## src/rtl/memb_pkg.sv

```systemverilog
// Shared types and helpers for the double-buffered B-operand memory.
package memb_pkg;

   typedef enum logic [1:0] {
      EMPTY   = 2'd0,
      FILLING = 2'd1,
      FULL    = 2'd2,
      READING = 2'd3
   } bank_state_t;

   typedef enum logic {
      IDLE   = 1'b0,
      STREAM = 1'b1
   } rd_state_t;

   // Stream cycles per matrix: the skewed diagonal needs 2*DIM-1 cycles to drain.
   function automatic int unsigned stream_len(input int unsigned dim, input bit skew_en);
      return skew_en ? (2 * dim - 1) : dim;
   endfunction

endpackage

```

## src/rtl/memb_bank.sv

```systemverilog
// One DIM x DIM B bank: whole-row write, independent row select per column on read.
module memb_bank
   import memb_pkg::*;
#(
   parameter int unsigned BITS_AB = 8,
   parameter int unsigned DIM     = 8,
   parameter int unsigned ROWBITS = $clog2(DIM)
) (
   input  logic                     clk,
   input  logic                     we,
   input  logic [ROWBITS-1:0]       waddr,
   input  logic [DIM*BITS_AB-1:0]   wdata,
   input  logic [DIM*ROWBITS-1:0]   rrow,
   input  logic [DIM-1:0]           rzero,
   output logic [DIM*BITS_AB-1:0]   rdata_c
);

   // Contents are don't-care after reset, so the array carries no reset.
   logic [DIM*BITS_AB-1:0] mem [DIM];

   always_ff @(posedge clk) begin
      if (we) begin
         mem[waddr] <= wdata;
      end
   end

   // Column c reads element c of its own selected row, or zero padding.
   always_comb begin
      rdata_c = '0;
      for (int c = 0; c < DIM; c++) begin
         if (!rzero[c]) begin
            rdata_c[c*BITS_AB +: BITS_AB] = mem[rrow[c*ROWBITS +: ROWBITS]][c*BITS_AB +: BITS_AB];
         end
      end
   end

endmodule

```

## src/rtl/memb_pingpong_skew.sv

```systemverilog
// Ping-pong B memory: fills one bank while the other streams, diagonally skewed,
// into the top edge of the systolic array.
module memb_pingpong_skew
   import memb_pkg::*;
#(
   parameter int unsigned BITS_AB = 8,
   parameter int unsigned DIM     = 8,
   parameter int unsigned SKEW_EN = 1,
   parameter int unsigned ROWBITS = $clog2(DIM)
) (
   input  logic                   clk,
   input  logic                   rst_n,
   input  logic                   wr_valid,
   output logic                   wr_ready,
   input  logic [DIM*BITS_AB-1:0] Bin,
   input  logic                   rd_en,
   output logic [DIM*BITS_AB-1:0] Bout,
   output logic                   bout_valid,
   output logic                   stream_last,
   output logic [1:0]             banks_full
);

   localparam int unsigned SLEN = stream_len(DIM, SKEW_EN != 0);
   localparam int unsigned CNTW = $clog2(2 * DIM);
   localparam int unsigned ROWW = DIM * BITS_AB;

   bank_state_t         bank_st   [2];
   bank_state_t         bank_st_n [2];
   rd_state_t           rd_st;
   logic                wr_bank;
   logic                rd_bank;
   logic [ROWBITS-1:0]  wr_row;
   logic [CNTW-1:0]     t;

   logic                accept;
   logic                wr_done;
   logic                adv;
   logic                fin;
   logic                start;
   logic                chain;
   logic                rd_other;
   logic                wr_bank_n;
   logic                wr_ready_d;
   logic [1:0]          banks_full_d;

   logic [DIM*ROWBITS-1:0] rd_row;
   logic [DIM-1:0]         rd_zero;
   logic [ROWW-1:0]        bank_rdata [2];
   logic [ROWW-1:0]        rd_data_c;

   // Handshake and stream events for this cycle.
   always_comb begin
      rd_other = ~rd_bank;
      accept   = wr_valid && wr_ready;
      wr_done  = accept && (wr_row == ROWBITS'(DIM - 1));
      adv      = (rd_st == STREAM) && rd_en;
      fin      = adv && (t == CNTW'(SLEN - 1));
      chain    = fin && (bank_st[rd_other] == FULL);
      start    = (rd_st == IDLE) && rd_en && (bank_st[rd_bank] == FULL);
   end

   // Bank lifecycle; the write bank only ever holds EMPTY/FILLING and the read
   // bank FULL/READING, so the two sides never update the same entry.
   always_comb begin
      bank_st_n = bank_st;
      if (accept) begin
         bank_st_n[wr_bank] = wr_done ? FULL : FILLING;
      end
      if (start) begin
         bank_st_n[rd_bank] = READING;
      end
      if (fin) begin
         bank_st_n[rd_bank] = EMPTY;
      end
      if (chain) begin
         bank_st_n[rd_other] = READING;
      end
   end

   // A bank freed this cycle is withheld from the writer for one more cycle.
   always_comb begin
      wr_bank_n  = wr_bank ^ wr_done;
      wr_ready_d = ((bank_st_n[wr_bank_n] == EMPTY) || (bank_st_n[wr_bank_n] == FILLING))
                   && !(fin && (rd_bank == wr_bank_n));
      banks_full_d[0] = (bank_st_n[0] == FULL);
      banks_full_d[1] = (bank_st_n[1] == FULL);
   end

   // Column c shows row t-c when skewed; out-of-range rows pad with zero.
   always_comb begin
      rd_row  = '0;
      rd_zero = '0;
      for (int c = 0; c < DIM; c++) begin
         if (SKEW_EN != 0) begin
            if ((CNTW'(c) > t) || ((t - CNTW'(c)) >= CNTW'(DIM))) begin
               rd_zero[c] = 1'b1;
            end else begin
               rd_row[c*ROWBITS +: ROWBITS] = ROWBITS'(t - CNTW'(c));
            end
         end else begin
            rd_row[c*ROWBITS +: ROWBITS] = ROWBITS'(t);
         end
      end
   end

   for (genvar b = 0; b < 2; b++) begin : g_bank
      memb_bank #(
         .BITS_AB (BITS_AB),
         .DIM     (DIM),
         .ROWBITS (ROWBITS)
      ) u_bank (
         .clk     (clk),
         .we      (accept && (wr_bank == 1'(b))),
         .waddr   (wr_row),
         .wdata   (Bin),
         .rrow    (rd_row),
         .rzero   (rd_zero),
         .rdata_c (bank_rdata[b])
      );
   end

   always_comb begin
      rd_data_c = bank_rdata[rd_bank];
   end

   // State, counters and registered outputs.
   always_ff @(posedge clk or negedge rst_n) begin
      if (!rst_n) begin
         bank_st[0]  <= EMPTY;
         bank_st[1]  <= EMPTY;
         rd_st       <= IDLE;
         wr_bank     <= 1'b0;
         rd_bank     <= 1'b0;
         wr_row      <= '0;
         t           <= '0;
         Bout        <= '0;
         bout_valid  <= 1'b0;
         stream_last <= 1'b0;
         wr_ready    <= 1'b1;
         banks_full  <= 2'b00;
      end else begin
         bank_st[0] <= bank_st_n[0];
         bank_st[1] <= bank_st_n[1];
         wr_bank    <= wr_bank_n;
         wr_ready   <= wr_ready_d;
         banks_full <= banks_full_d;

         if (accept) begin
            wr_row <= wr_done ? '0 : wr_row + 1'b1;
         end

         case (rd_st)
            IDLE: begin
               Bout        <= '0;
               bout_valid  <= 1'b0;
               stream_last <= 1'b0;
               if (start) begin
                  rd_st <= STREAM;
                  t     <= '0;
               end
            end
            STREAM: begin
               if (rd_en) begin
                  Bout        <= rd_data_c;
                  bout_valid  <= 1'b1;
                  stream_last <= fin;
                  if (fin) begin
                     t       <= '0;
                     rd_bank <= rd_other;
                     if (!chain) begin
                        rd_st <= IDLE;
                     end
                  end else begin
                     t <= t + 1'b1;
                  end
               end else begin
                  bout_valid  <= 1'b0;
                  stream_last <= 1'b0;
               end
            end
            default: begin
               rd_st <= IDLE;
            end
         endcase
      end
   end

endmodule

```

## config.mk

```make
export PLATFORM = ihp-sg13g2
export DESIGN_NAME = memb_pingpong_skew
export DESIGN_NICKNAME = d
export VERILOG_FILES = /design/src/rtl/memb_pkg.sv /design/src/rtl/memb_bank.sv /design/src/rtl/memb_pingpong_skew.sv
export SDC_FILE = /design/constraint.sdc
export NUM_CORES = 1
export LEC_CHECK = 0
export BUFFER_PORTS_ARGS = -buffer_cell sg13g2_buf_2
export CORE_MARGIN = 20
export CORE_UTILIZATION = 57
export CTS_CLUSTER_SIZE = 8
export DETAILED_ROUTE_END_ITERATION = 16
export MAX_ROUTING_LAYER = Metal4
export PLACE_DENSITY = 0.77
export RECOVER_POWER = 25
export SYNTH_ARGS = -nofsm -noshare
export SYNTH_HDL_FRONTEND = slang
export SYNTH_SLANG_ARGS = --single-unit
```

## constraint.sdc

```tcl
create_clock -name clk -period 1.75 [get_ports clk]
set_input_delay 0.2625 -clock clk [delete_from_list [all_inputs] [get_ports clk]]
set_output_delay 0.2625 -clock clk [all_outputs]
set_load 0.1 [all_outputs]
```

==> flow_summary.yaml, run 1 <==
run_status:
  outcome: "finished with violations"
  violations: "max-fanout violations"
place:
  place_area_um2: 110000
  gp_congestion: 0.6111
  post-place-ws_ns: -0.05030
  dp_hpwl_um: 161400
  port_buffers: 136
synth:
  synth_flop_cell: "dfrbpq_1"
  yosysSeqAreaShare_pct: 54.02
  ys_types: 41
  synthTopCellsByArea: "dfrbpq_1 54%, mux2_1 20%, o21ai_1 3.6%, a221oi_1 2.9%, a22oi_1 2.4%"
  syn-instance-count: 4604
  syn-cell-area_um2: 100400
  synth_warnings: 1
  yosysTopAreaCellShare_pct: 54.02
  synth.avg_cell_area_um2: 21.80
  synth-seq-cells: 1107
  yosys.area.top_type: "dfrbpq_1"
pwr:
  p_per_area_nw_per_um2: 820.5
  power.leakage_nw: 4361
  ir_worst_vdd_v: 0.03814
cts:
  cts-root-buf: "buf_16"
  clk_pin_slew_ns: 0.03
  cts_buffer_depth: 4
  htreeDepth: 5
  clkLatencyLatePin_ns: 0.42
  tritoncts: "done"
  cts_buffers: 188
  cts_sinks: 1107
finish:
  nets: 6339
  area_delta_synth_final_pct: 19.04
  fill_cells: 7429
  drive_gt1_share_pct: 9.250
  postLayoutCoreUtil_pct: 68.58
  fin_area_um2: 119500
sta:
  fmax_mhz: 587.1
  rsz0062_at_grt: "no"
  setup_tns_ns: 0
  period_needed_ns: 1.703
  worstMarginPinSlew_ns: 0.4808
  slew_headroom_pct: 80.83
  fin_skew_ns: 0.01692
  drv_fanout: 1
  setup_viol: 0
  slew_viol_final: 0
  fin_ws_ns: 0.04672
  fin_crit_sh_pct: 97.33
  hold_viol_final: 0
min_path:
  hold_depth: 3
  worstHoldEndpoint: "rd_st"
  hp-start: "rd_en"
  hold_path_class: "input pin to register"
die:
  row_count: 110
  die_x_um: 459.7
  die_h_um: 459.7
  ios: 137
  core_um2: 174200
  dieArea_um2: 211300
  start_util_pct: 57.62
  nWellTaps: 0
critical_path:
  crit_top_cell: "a221oi_1"
  cp_cell_sequence: "buf_8 > buf_2 > buf_2 > nor2b_2 > nand2_2 > buf_8 > o21ai_1 > a221oi_1 > a221oi_1 > a221oi_1"
  crit_type: "register to register"
  critPathSlowestCell: "dfrbpq_1"
  rrSetupSlack_ns: 0.05
  slowest_delay_ns: 0.21
  cp.buffers_inverters: 4
  critPathArrivalTime_ns: 1.97
  reg2reg_from: "t[1]"
  end_kind: "register"
  path_depth: 10
  cp-start-kind: "register"
  timing.rr.end: "Bout[53]"
  crit_required_ns: 2.02
  ff2ff_path_depth: 10
  critPathMaxFanout: 8
  crit_family: "compound AO/OA/AOI/OAI gates"
flow_run:
  maxCapViolCount: 0
drt:
  drtPass1Iterations: 7
  drt-metal2-wl_um: 107700
  top_layer: "Metal4"
  vias_per_cell: 6.442
  routedWlPerCell_um: 34.06
  wl_metal4_um: 11070
  ant_nets: 0
  routed_wl_um: 213900
  route.detailed.drc: 0
  wl_metal3_um: 95190
  vias: 40467
  first_iter_violations: 2666
global_route:
  track_usage_pct: 17.67
  grt_overflow: 0
  grt_pass1_wl_um: 319300
  grt_pass1_vias: 41219
  antenna_found_initial: 2
  grt_max_degree: 17
-- synth_stat cells, types with 48 or more instances --
cell,instances
a22oi_1,219
dfrbpq_1,1107
nand2_1,212
a21o_1,56
mux2_1,1080
nand3_1,49
a21oi_1,119
nor3_1,48
buf_8,100
inv_1,106
buf_4,122
a221oi_1,201
buf_2,159
nor2_1,105
nand2b_1,115
o21ai_1,403
buf_1,150
-- sequential cells by signal, indices dropped and copies added, names as in the netlist --
register           flops
rd_bank                1
t                      4
wr_bank                1
stream_last            1
g_bank.u_bank.mem   1024
rd_st                  1
wr_ready               1
banks_full             2
wr_row                 3
Bout                  64
bank_st                4
bout_valid             1
-- per-layer routing --
| metal | global-route usage, % | vias to the layer above |
|---|---|---|
| Metal5 | - | - |
| Metal4 | 0.6279 | 0 |
| Metal3 | 20.63 | 1548 |
| Metal2 | 31.05 | 19059 |
| Metal1 | - | 19860 |
-- kinds of logic after synthesis --
logic type	after synthesis	share of synthesized area (%)
mux	1127	21.31
xor+xnor	12	0.1735
simple gates	707	6.111
flops	1107	54.02
buf+inv	650	7.649
compound gates	1000	10.73
other cells	1	0.007230
-- report_power, final --
part | internal (mW) | switching, mW
logic | 10.6 | 8.19
registers | 50.2 | 4.45
clock network | 16.6 | 8.04
total | 77.4 | 20.7
-- per-stage QoR --
stage,instances,hold slack [ns],power [mW]
2_1_floorplan,5627,0.2797,68.08
3_3_place_gp,6031,0.2918,72.09
3_5_place_dp,6031,0.2979,73.03
4_1_cts,6274,0.001259,97.76
5_1_grt,6282,0.001411,101.2
6_report,6282,0.08233,98.05
-- how the worst max path moves through the flow --
stage	from	to	slack [ns]
6_report	t[1]	Bout[53]	0.05
5_1_grt	t[2]	Bout[58]	0.0008
4_1_cts	t[1]	Bout[44]	0.03
3_5_place_dp	t[1]	Bout[40]	-0.05
3_3_place_gp	t[1]	Bout[62]	-0.01
2_1_floorplan	t[2]	Bout[33]	0.44
-- worst min-delay path, stage by stage --
cell and delay [ns]:
buf_2 0.08, a21oi_1 0.08, a221oi_1 0.04
-- what timing repair did --
action,in CTS,in global routing
gates resized for setup,2,21
setup endpoints to repair,9,35
hold buffers,41,3
setup buffers,2,4
pin swaps,0,6
endpoints found under the hold margin,102,4
-- cell usage in the layout, fill, tap and decap left out, types with 2 or more instances in the layout --
cell type         n
dfrbpq_1       1107
mux2_1         1080
tiehi          1024
buf_1           608
o21ai_1         403
a22oi_1         219
buf_2           212
nand2_1         211
a221oi_1        201
buf_16          201
a21oi_1         118
nand2b_1        114
inv_1           108
nor2_1          105
buf_8            78
a21o_1           56
buf_4            51
nor3_1           49
nand3_1          49
mux4_1           47
and2_1           45
dlygate4sd3_1    44
or2_1            29
nor4_1           19
nor2b_1          15
or3_1            15
nand2_2          12
xnor2_1          11
nand4_1           8
nand3b_1          8
nor2_2            7
nor2b_2           5
nor3_2            4
and3_1            4
nor4_2            3
a21oi_2           3
nand2b_2          2
-- layout make-up --
class / instances / area, um2 / share of cell area, %
Tie cell: 1024 / 7432 / 6.219
Clock buffer: 200 / 9072 / 7.592
Antenna cell: 1 / 5.443 / 0.004555
Inverter: 110 / 606.0 / 0.5071
Multi-Input combinational cell: 2846 / 38470 / 32.20
Sequential cell: 1107 / 54230 / 45.38
Timing Repair Buffer: 994 / 9680 / 8.100
(Power assumes the default switching activity.)
==> inputs of run 2 (changes only) <==
--- a/config.mk
+++ b/config.mk
@@ -8,6 +8,7 @@
 export BUFFER_PORTS_ARGS = -buffer_cell sg13g2_buf_2
 export CORE_MARGIN = 20
 export CORE_UTILIZATION = 57
+export CTS_BUF_LIST = sg13g2_buf_4
 export CTS_CLUSTER_SIZE = 8
 export DETAILED_ROUTE_END_ITERATION = 16
 export MAX_ROUTING_LAYER = Metal4
==> constraint.sdc (replaced) <==
create_clock -name clk -period 1.75 [get_ports clk]
set_input_delay 0.175 -clock clk [delete_from_list [all_inputs] [get_ports clk]]
set_output_delay 0.175 -clock clk [all_outputs]
set_load 0.1 [all_outputs]
==> run 2 against run 1 <==
Compared with the run above:
- the flow still finishes with violations (max-fanout violations)
- flip-flop and latch count did not move
- clock skew grew 0.016 ns
- register-to-register slack about the same
- count of clock-buffer cells in the layout rose by 43
- final cell count grew 3.1%
- fmax up 0.61%
- power shrank 13%
- critical path type unchanged
- largest cell class unchanged
==> flow_summary.yaml, run 2 (synthesis results as in run 1) <==
run_status:
  outcome: "finished with violations"
  violations: "max-fanout violations"
pwr:
  power_frac_seq_pct: 64.0
  power.leakage_nw: 4400
  power.total_mw: 84.87
  p_comb_share_pct: 22.2
  power_switching_mw: 18.94
  ir_worst_vdd_v: 0.01341
  netSwitchingFraction_pct: 22.31
  p_int_mw: 65.93
  p_per_area_nw_per_um2: 736.8
  clkPwrFrac_pct: 13.9
sta:
  slew_headroom_pct: 80.69
  rsz0062_at_grt: "no"
  slew_viol_final: 0
  drv_fanout: 1
  period_needed_ns: 1.693
  hold_viol_final: 0
  fin_crit_sh_pct: 96.74
  fmax_mhz: 590.7
  setup_tns_ns: 0
  fin_ws_ns: 0.05707
  worstMarginPinSlew_ns: 0.4842
  setup_viol: 0
  fin_skew_ns: 0.03304
cts:
  cts_sinks: 1107
  cts_buffers: 242
  tritoncts: "done"
  clk_pin_slew_ns: 0.05
  htreeDepth: 5
  clkLatencyLatePin_ns: 0.66
  cts_buffer_depth: 4
  cts-root-buf: "buf_4"
drt:
  vias_per_cell: 6.256
  drt-metal2-wl_um: 105300
  routedWlPerCell_um: 32.82
  ant_nets: 0
  routed_wl_um: 212500
  wl_metal4_um: 10630
  drtPass1Iterations: 5
  wl_metal3_um: 96580
  vias: 40506
  first_iter_violations: 2657
  route.detailed.drc: 0
global_route:
  grt_most_used_layer: "Metal2"
  grt_use_metal4_pct: 0.5846
  antenna_found_initial: 1
  grt_max_degree: 17
  grt_util_metal2_pct: 30.10
  grt_pass1_vias: 41805
  track_usage_pct: 17.48
  grt_pass1_wl_um: 316500
  grt.metal3_usage_pct: 20.92
  grt_overflow: 0
min_path:
  hold_path_class: "input pin to register"
  hp-start: "Bin[43]"
critical_path:
  cp_cell_sequence: "nor2b_2 > nand2_1 > nor3_2 > buf_1 > buf_2 > mux2_1"
  critPathSlowestCell: "nor3_2"
  critPathArrivalTime_ns: 2.20
  rrSetupSlack_ns: 0.06
  slowest_delay_ns: 0.31
  cp-start-kind: "register"
  crit_family: "simple AND/OR/NAND/NOR gates"
  critPathMaxFanout: 8
  critPathLaunch: "wr_ready"
  crit_type: "register to register"
  crit_required_ns: 2.26
  reg2reg_from: "wr_ready"
  end_kind: "register"
  cp.buffers_inverters: 2
place:
  port_buffers: 136
  dp_hpwl_um: 161200
  post-place-ws_ns: 0.01610
  gp_congestion: 0.6138
die:
  nWellTaps: 0
  core_um2: 174200
  row_count: 110
  ios: 137
  start_util_pct: 57.62
  die_h_um: 459.7
  dieArea_um2: 211300
  die_x_um: 459.7
finish:
  mostFrequentLayoutCells: "1,103 x dfrbpq_1, 1,080 x mux2_1, 1,024 x tiehi, 583 x buf_1, 403 x o21ai_1"
  area_delta_synth_final_pct: 14.75
  fill_cells: 8049
  largest_register_ffs: 1024
  nets: 6431
  drive_gt1_share_pct: 10.40
  top_register: "g_bank.u_bank.mem"
  layout_commonest_cell: "dfrbpq_1"
  largestRegisters: "g_bank.u_bank.mem (1024), Bout (64)"
flow_run:
  maxCapViolCount: 0
-- run 2: cell types whose count changed in the layout (fill, tap and decap cells not counted), sizes merged --
cell         previous run  this run
inv                   110       222
buf                  1150      1186
dlygate4sd3            44        89
-- run 2: power groups by stage --
stage | combinational [mW] | sequential, mW | clock, mW
after floorplan | 15.1 | 53.0 | 0
after global placement | 17.8 | 54.3 | 0
after detailed placement | 18.3 | 54.7 | 0
after CTS | 18.6 | 54.3 | 11.7
after global routing | 20.3 | 55.1 | 12.7
final | 18.8 | 54.3 | 11.8
-- run 2: per-stage QoR --
| stage | cells | utilization, % | hold WS (ns) | instance area, um2 |
|---|---|---|---|---|
| final | 6475 | 66.11 | 0.1131 | 115200 |
| after global routing | 6475 | 66.11 | 0.0009206 | 115200 |
| after CTS | 6442 | 65.93 | 0.005421 | 114900 |
| after detailed placement | 6020 | 62.89 | 0.2952 | 109600 |
| after global placement | 6020 | 62.89 | 0.2918 | 109600 |
| after floorplan | 5627 | - | 0.2720 | 107800 |
-- run 2: worst paths after layout --
kind                                               end  cells past startpoint
max                        g_bank[0].u_bank.mem[1][10]                      6
min                        g_bank[1].u_bank.mem[6][43]                      3
max reg2reg                g_bank[0].u_bank.mem[1][10]                      6
min reg2reg                                   Bout[55]                      2
max in group asynchronous                     Bout[23]                      4
min in group asynchronous                     Bout[57]                      2
-- run 2: final cells by class --
class	count	area (um2)	area share (%)
Sequential cell	1107	54240	47.08
Multi-Input combinational cell	2846	38460	33.39
Timing Repair Buffer	1032	10240	8.893
Tie cell	1024	7432	6.451
Clock buffer	243	3527	3.062
Clock inverter	112	680.4	0.5906
Inverter	110	606.0	0.5261
Antenna cell	1	5.443	0.004725
-- run 2: what timing repair did --
action | CTS | global route
hold endpoints to repair | 739 | 36
setup buffers | 0 | 10
hold buffers | 67 | 22
pin swaps | 0 | 5
endpoints found under the setup margin | 3 | 57
gates resized for setup | 1 | 22
-- run 2: tightest hold or removal path: cells and delay by family --
kind / cells / cell delay, ns
muxes: 1 / 0.09
buffers and inverters: 2 / 0.43
-- run 2: per-layer routing --
layer	vias to the layer above	share of wire, %
Metal5	-	0
Metal4	0	5.0
Metal3	1471	45
Metal2	18892	50
Metal1	20143	-
==> inputs of run 3 (changes only) <==
--- a/config.mk
+++ b/config.mk
@@ -6,7 +6,7 @@
 export NUM_CORES = 1
 export LEC_CHECK = 0
 export BUFFER_PORTS_ARGS = -buffer_cell sg13g2_buf_2
-export CORE_MARGIN = 20
+export CORE_ASPECT_RATIO = 1.25
 export CORE_UTILIZATION = 57
 export CTS_BUF_LIST = sg13g2_buf_4
 export CTS_CLUSTER_SIZE = 8
==> run 3 against run 2 <==
Compared with the run above:
- the run still ends with max-fanout violations unresolved
- first-iteration DRC count rose by 8.6%
- via count rose by 0.67%
- critical path depth grew 2
- worst setup slack better by 0.013 ns
- combinational power about the same
- highest routed layer unchanged
- final cell count is 0.63% lower
- largest cell class unchanged
- count of clock-buffer cells in the layout shrank 2
- sequential share of layout area rose by 0.20 points
==> flow_summary.yaml, run 3 (synthesis results as in run 1) <==
die:
  ios: 137
  row_count: 123
  dieArea_um2: 206900
  die_x_um: 410.4
  die_h_um: 504.2
  core_um2: 174300
  nWellTaps: 0
  start_util_pct: 57.60
finish:
  regArea_um2: 54240
  top_register: "g_bank.u_bank.mem"
  largestRegisters: "g_bank.u_bank.mem (1024), Bout (64)"
  postLayoutCoreUtil_pct: 65.80
  layout_commonest_cell: "dfrbpq_1"
  drive_gt1_share_pct: 9.949
  mostFrequentLayoutCells: "1,104 x dfrbpq_1, 1,080 x mux2_1, 1,024 x tiehi, 583 x buf_1, 403 x o21ai_1"
  multi_input_area_um2: 38470
  largest_register_ffs: 1024
  fill_cells: 8090
  nets: 6385
  fin_area_um2: 114700
  area_delta_synth_final_pct: 14.25
sta:
  fin_skew_ns: 0.02426
  fmax_mhz: 595.3
  setup_viol: 0
  hold_viol_final: 0
  worstMarginPinSlew_ns: 0.5021
  drv_fanout: 1
  slew_viol_final: 0
  period_needed_ns: 1.680
  rsz0062_at_grt: "yes"
  hold_slack_ns: 0.1190
  slew_headroom_pct: 79.97
  fin_crit_sh_pct: 96.00
critical_path:
  crit_type: "register to register"
  cp_cell_sequence: "buf_1 > buf_2 > buf_1 > a221oi_1 > o21ai_1 > a221oi_1 > nor3_1 > a21o_1"
  critPathSlowestCell: "dfrbpq_2"
  reg2reg_from: "t[1]"
  cp.buffers_inverters: 3
  critPathMaxFanout: 8
  timing.rr.end: "Bout[26]"
  cp-start-kind: "register"
  rrSetupSlack_ns: 0.07
  critPathArrivalTime_ns: 2.20
  slowest_delay_ns: 0.25
  crit_required_ns: 2.27
  end_kind: "register"
  critPathLaunch: "t[1]"
  crit_family: "buffers and inverters"
  ff2ff_path_depth: 8
drt:
  first_iter_violations: 2885
  ant_nets: 0
  vias: 40776
  routed_wl_um: 214600
  drtPass1Iterations: 5
  vias_per_cell: 6.338
  routedWlPerCell_um: 33.35
  route.detailed.drc: 0
run_status:
  violations: "max-fanout violations"
  outcome: "finished with violations"
flow_run:
  maxCapViolCount: 0
global_route:
  grt_pass1_vias: 41496
  grt_max_degree: 17
  grt_pass1_wl_um: 318400
  grt_overflow: 0
  antenna_found_initial: 3
  track_usage_pct: 17.94
min_path:
  hp-start: "Bin[60]"
  hold_depth: 3
  worstHoldEndpoint: "g_bank[1].u_bank.mem[3][60]"
  hold_path_class: "input pin to register"
pwr:
  power.total_mw: 84.51
  power_switching_mw: 18.79
  ir_worst_vdd_v: 0.01378
  netSwitchingFraction_pct: 22.24
  p_per_area_nw_per_um2: 736.9
  clkPwrFrac_pct: 13.7
  power.leakage_nw: 4425
  p_int_mw: 65.72
  power_frac_seq_pct: 64.3
  p_comb_share_pct: 22.0
place:
  dp_hpwl_um: 163700
  gp_congestion: 0.6134
  place_area_um2: 109400
  port_buffers: 136
cts:
  cts_buffers: 230
  clkLatencyLatePin_ns: 0.64
  htreeDepth: 5
  clk_pin_slew_ns: 0.06
  cts-root-buf: "buf_4"
  tritoncts: "done"
  cts_sinks: 1107
  cts_buffer_depth: 4
==> run 3: cell types whose count changed in the layout (fill, tap and decap cells not counted), sizes merged <==
cell / delta
dlygate4sd3: -12
buf: -24
inv: -5
==> run 3: what timing repair did <==
| item | 4_1_cts | 5_1_grt |
|---|---|---|
| setup endpoints to repair | 7 | 52 |
| pin swaps | 0 | 2 |
| gates resized for setup | 2 | 17 |
| endpoints found under the hold margin | 807 | 14 |
| hold buffers | 67 | 10 |
| setup buffers | 0 | 4 |
==> run 3: final cells by class <==
type / instances / area share, %
clock buffer: 241 / 3.050
antenna: 1 / 0.004746
clock inverter: 107 / 0.5394
multi-input combinational: 2846 / 33.54
tie: 1024 / 6.480
inverter: 110 / 0.5315
timing repair buffer: 998 / 8.569
sequential: 1107 / 47.29
==> run 3: per-stage QoR <==
| stage | TNS [ns] | std cells | worst slack [ns] |
|---|---|---|---|
| 2_1_floorplan | 0 | 5627 | 0.4410 |
| 3_3_place_gp | -0.02839 | 6003 | -0.01917 |
| 6_report | 0 | 6434 | 0.07005 |
| 5_1_grt | -0.02236 | 6434 | -0.01171 |
| 4_1_cts | 0 | 6419 | 0.01073 |
| 3_5_place_dp | -0.1076 | 6004 | -0.03677 |
==> run 3: per-layer routing <==
layer / part of all wire (%) / track usage, % / wire, um / up-vias
Metal1: - / - / - / 20058
Metal2: 51 / 31.99 / 109900 / 19171
Metal3: 43 / 20.52 / 92560 / 1547
Metal4: 5.7 / 0.7571 / 12170 / 0
Metal5: 0 / - / 0 / -
==> run 3: tightest hold or removal path: cells and delay by family <==
kind | cells | cell delay, ns
multiplexers | 1 | 0.09
buffers and inverters | 2 | 0.43
==> run 3: worst max-delay path by stage <==
stage | to | slack [ns] | depth (start not counted)
after detailed placement | Bout[15] | -0.04 | 9
final | Bout[26] | 0.07 | 8
after CTS | Bout[55] | 0.01 | 9
after global routing | Bout[50] | -0.01 | 8
after global placement | Bout[9] | -0.02 | 9
after floorplan | Bout[33] | 0.44 | 9
==> run 3: power by group through the flow <==
stage	Sequential, mW	Clock [mW]	Combinational [mW]
6_report	54.4	11.5	18.6
5_1_grt	55.1	12.5	20.1
4_1_cts	54.3	11.5	18.4
3_5_place_dp	54.8	0	18.1
3_3_place_gp	54.4	0	17.6
2_1_floorplan	53.0	0	15.1
